[src/rtl/hline_motion_ctrl.sv]
// Bounces the moving horizontal line between Y=18 and Y=630 by pulsing the
// coordinate counter's UP/DW/LD inputs once every speed+1 video frames.
module hline_motion_ctrl #(
    parameter int unsigned SPEED_W = 2
) (
    input  logic               clk,
    input  logic               reset,
    input  logic               frame,
    input  logic               start,
    input  logic               halt,
    input  logic               at_top,
    input  logic               at_bottom,
    input  logic [SPEED_W-1:0] speed,
    output logic               UP,
    output logic               DW,
    output logic               LD,
    output logic               dir,
    output logic               moving
);

    typedef enum logic [1:0] {StIdle, StLoad, StRun} state_e;

    state_e             r_state, w_state_d;
    logic [SPEED_W-1:0] r_fcnt, w_fcnt_d;
    logic               r_dir, w_dir_d;
    logic               r_up, w_up_d;
    logic               r_dw, w_dw_d;
    logic               r_ld, w_ld_d;
    logic               r_moving;

    always_comb begin
        w_state_d = r_state;
        w_fcnt_d  = r_fcnt;
        w_dir_d   = r_dir;
        w_up_d    = 1'b0;
        w_dw_d    = 1'b0;
        w_ld_d    = 1'b0;
        unique case (r_state)
            StIdle: begin
                if (start && !halt) begin
                    w_state_d = StLoad;
                    w_ld_d    = 1'b1;
                end
            end
            StLoad: begin
                w_fcnt_d  = '0;
                w_state_d = StRun;
            end
            StRun: begin
                if (halt) begin
                    w_state_d = StIdle;
                    w_fcnt_d  = '0;
                end else if (frame) begin
                    if (r_fcnt < speed) begin
                        w_fcnt_d = r_fcnt + SPEED_W'(1);
                    end else begin
                        w_fcnt_d = '0;
                        // Flags reflect the pre-step position; both set is illegal.
                        if (!(at_top && at_bottom)) begin
                            if (r_dir) begin
                                if (at_top) begin
                                    w_dir_d = 1'b0;
                                    w_dw_d  = 1'b1;
                                end else begin
                                    w_up_d  = 1'b1;
                                end
                            end else begin
                                if (at_bottom) begin
                                    w_dir_d = 1'b1;
                                    w_up_d  = 1'b1;
                                end else begin
                                    w_dw_d  = 1'b1;
                                end
                            end
                        end
                    end
                end
            end
            default: begin
                w_state_d = StIdle;
            end
        endcase
    end

    always_ff @(posedge clk) begin
        if (reset) begin
            r_state  <= StIdle;
            r_fcnt   <= '0;
            r_dir    <= 1'b1;
            r_up     <= 1'b0;
            r_dw     <= 1'b0;
            r_ld     <= 1'b0;
            r_moving <= 1'b0;
        end else begin
            r_state  <= w_state_d;
            r_fcnt   <= w_fcnt_d;
            r_dir    <= w_dir_d;
            r_up     <= w_up_d;
            r_dw     <= w_dw_d;
            r_ld     <= w_ld_d;
            r_moving <= (w_state_d == StRun);
        end
    end

    assign UP     = r_up;
    assign DW     = r_dw;
    assign LD     = r_ld;
    assign dir    = r_dir;
    assign moving = r_moving;

endmodule

[config.mk]
export PLATFORM = ihp-sg13g2
export DESIGN_NAME = hline_motion_ctrl
export DESIGN_NICKNAME = d
export VERILOG_FILES = /design/src/rtl/hline_motion_ctrl.sv
export SDC_FILE = /design/constraint.sdc
export NUM_CORES = 1
export LEC_CHECK = 0
export BUFFER_PORTS_ARGS = -buffer_cell sg13g2_buf_2
export CAP_MARGIN = 15
export CORE_AREA = 20 20 83 86
export DETAILED_ROUTE_END_ITERATION = 12
export DIE_AREA = 0 0 103 106
export GPL_TIMING_DRIVEN = 0
export PLACE_DENSITY = 0.39
export REMOVE_ABC_BUFFERS = 1
export SLEW_MARGIN = 10
export SYNTH_ARGS = -nofsm -noshare
export SYNTH_HDL_FRONTEND = slang
export SYNTH_SLANG_ARGS = --single-unit
[constraint.sdc]
create_clock -name clk -period 1.4 [get_ports clk]
set_clock_uncertainty 0.2 [all_clocks]
set_input_delay 0.21 -clock clk [delete_from_list [all_inputs] [get_ports clk]]
set_output_delay 0.21 -clock clk [all_outputs]
set_load 0.01 [all_outputs]
==> impl_results.md <==
* Status: completed
* TritonCTS clock tree: built
* Cell area after layout at 0.00105 mm^2
* Worst slew margin at 92.2%
* Cts bufs inserted at 3
* Nets at 87
* Placed Cells at 70
* CP endpoint: dir
* Final hold violation count at 0
* Fin cells at 76
* VDD IR max at 1500 uV
* Post-DP HPWL at 1.23 mm
* Sink Count at 8
* First-pass GRT wire length at 2.48 mm
* CTS clk-pin slew, worst paths at 0.05 ns
* GRT Overall Usage at 2.22%
* Max-cap violations at 0
* Filler cells at 263
* Routability cong. at 0.503
* Total gr overflow at 0
* Metal3 wire length at 664 um
* Final Critical Period at 1.14 ns
* Buffer count from post-CTS setup fixing at 0
* Synth area leader: dfrbpq_1
* RSZ-0062 raised after global routing: no
* WL Metal2 at 846 um
* Share of layout cells above drive strength 1 at 25.0%
* Port-buffer cells at 13
* Power per cell area at 442 mW/mm^2
* Post-DRT Antenna Nets at 0
* Unique cell type count in the Yosys netlist at 20
* Cts hold-fix bufs at 3
* Mapped Area at 797 um^2
* FF-to-FF Start: r_state[0]
* Final Max Slew Viols at 0
* Starting density of the core at 21.1%
* Setup_tns at 0 ns
* CP Launch Point: at_bottom
* Largest net degree at the start of global routing at 9
* Drt total wl at 1.51 mm
* Register area share after synthesis at 49.2%
* Setup Crit Path Kind: primary input to flop
* Tcrit/Tclk final at 81.1%
* Number of DRC markers in iteration 0 at 19
* Worst slew pin tran at 0.196 ns
* Tot Pwr at 463 uW
* H-tree depth at 1
* Max-fanout violation count at 0
* CP Capture Type: flop
* Crit path launch type: primary input
* Syn avg cell area at 16.3 um^2
* Register area at 392 um^2
* First drt pass iteration count at 3
* Die Height at 106 um
* DR DRC count at 0
* Synth Register Bits at 8
* Synth top area share at 49.2%
* Min-delay worst type: primary input to flop
* Metal4 Wirelength at 0 um
* Multi-input gate area at 381 um^2
* Register-to-register setup slack at 0.29 ns
* R2R cell count at 4
* Utilization after layout at 27.8%
* Placed cell area at 973 um^2
* Vias in the first global route at 394
* Initial antenna violation count at 0
* Maximum clock rate at 880 MHz
* Synth warn at 1
* Max Root-Sink Buffers at 2
* Static Leak at 173 nW
* Reg-to-Reg End: DW
* Row cnt at 16
* CTS resizes at 0
* DR vias at 394
* Die area at 0.0109 mm^2
* Ports at 14
* WL/cell at 19.9 um
* Clock latency on the worst-skew pair at 0.15 ns
* Worst EP required at 1.24 ns
* Clock Tree Root: buf_2
* Mapped Cells at 49
* Crit path max fanout at 3
* Die width at 103 um
* Layout Area Growth over Synthesis at 31.7%
* Final Setup Violations at 0
* Well tap count at 0
* Synth top area cells: dfrbpq_1 49%, a21oi_1 5.7%, nor4_2 5.5%, nor2b_1 4.6%, nor2_1 3.6%
* Via/cell ratio at 5.18
* Core box area at 0.00377 mm^2
* Ant diodes at 0
* WP data arrival at 0.98 ns
## worst min-delay path by stage
stage,start,endpoint,slack (ns),depth (start not counted)
global route,speed[1],r_fcnt[1],0.06,3
CTS,speed[1],r_fcnt[1],0.06,3
detailed placement,r_fcnt[1],r_fcnt[1],0.14,2
floorplan,reset,r_fcnt[1],0.06,1
global placement,r_fcnt[1],r_fcnt[1],0.14,2
finish,speed[1],r_fcnt[1],0.06,3
## registers in the layout (all words and copies together) (netlist names)
register,cells
r_fcnt,2
UP,1
r_state,2
DW,1
LD,1
dir,1
## layer usage
metal   part of all wire (%)  global-route usage (%)
Metal3                    44                    3.62
Metal5                     0                       0
Metal2                    56                    5.52
Metal4                     0                       0
## synth_stat cells, drive strengths merged
cell / instances
a21oi: 5
a22oi: 1
and2: 2
and3: 1
and4: 1
dfrbpq: 8
inv: 3
nand2: 2
nand2b: 2
nand3b: 2
nand4: 2
nor2: 5
nor2b: 4
nor4: 3
o21ai: 3
or2: 3
or4: 1
tiehi: 1
## cells in the final DEF, fill, tap and decap left out
cell,n
and2_1,2
nand2b_1,2
or2_1,3
tiehi,8
dlygate4sd3_1,3
and3_1,1
nand4_1,2
and4_1,1
a21oi_1,5
a22oi_1,1
or4_1,1
buf_1,1
o21ai_1,3
inv_1,3
nand3b_1,2
nand2_1,2
dfrbpq_1,8
nor4_2,2
buf_2,16
nor2_1,4
nor4_1,1
nor2_2,1
nor2b_1,4
## cell type report
type / instances / area share [%]
clock buffers: 3 / 2.60
inverters: 3 / 1.56
multi-input cells: 37 / 36.3
flip-flops and latches: 8 / 37.4
tie cells: 8 / 5.54
repair buffers: 17 / 16.6
## stage by stage
step	hold slack [ns]	setup WS (ns)
after floorplan	0.0627	0.370
after global placement	0.141	0.200
after detailed placement	0.139	0.200
after CTS	0.0554	0.266
after global routing	0.0609	0.207
final	0.0624	0.264
## critical path: stages
cell and delay (ns):
dlygate4sd3_1 0.36, buf_2 0.09, nand2b_1 0.09, or4_1 0.16, and3_1 0.08
## power breakdown
part,internal (mW),switching (mW),total [mW]
clock network,0.0424,0.0493,0.0918
logic,0.0259,0.0237,0.0496
registers,0.316,0.00591,0.322
## logic make-up after synthesis
group,count (synthesis),share of synthesized area [%]
other,1,0.911
buffers and inverters,3,2.05
flip-flops,8,49.2
AND/OR/NAND/NOR,28,37.4
AO/OA/AOI/OAI,9,10.5
Note: power is estimated with default switching activity, not from simulation.
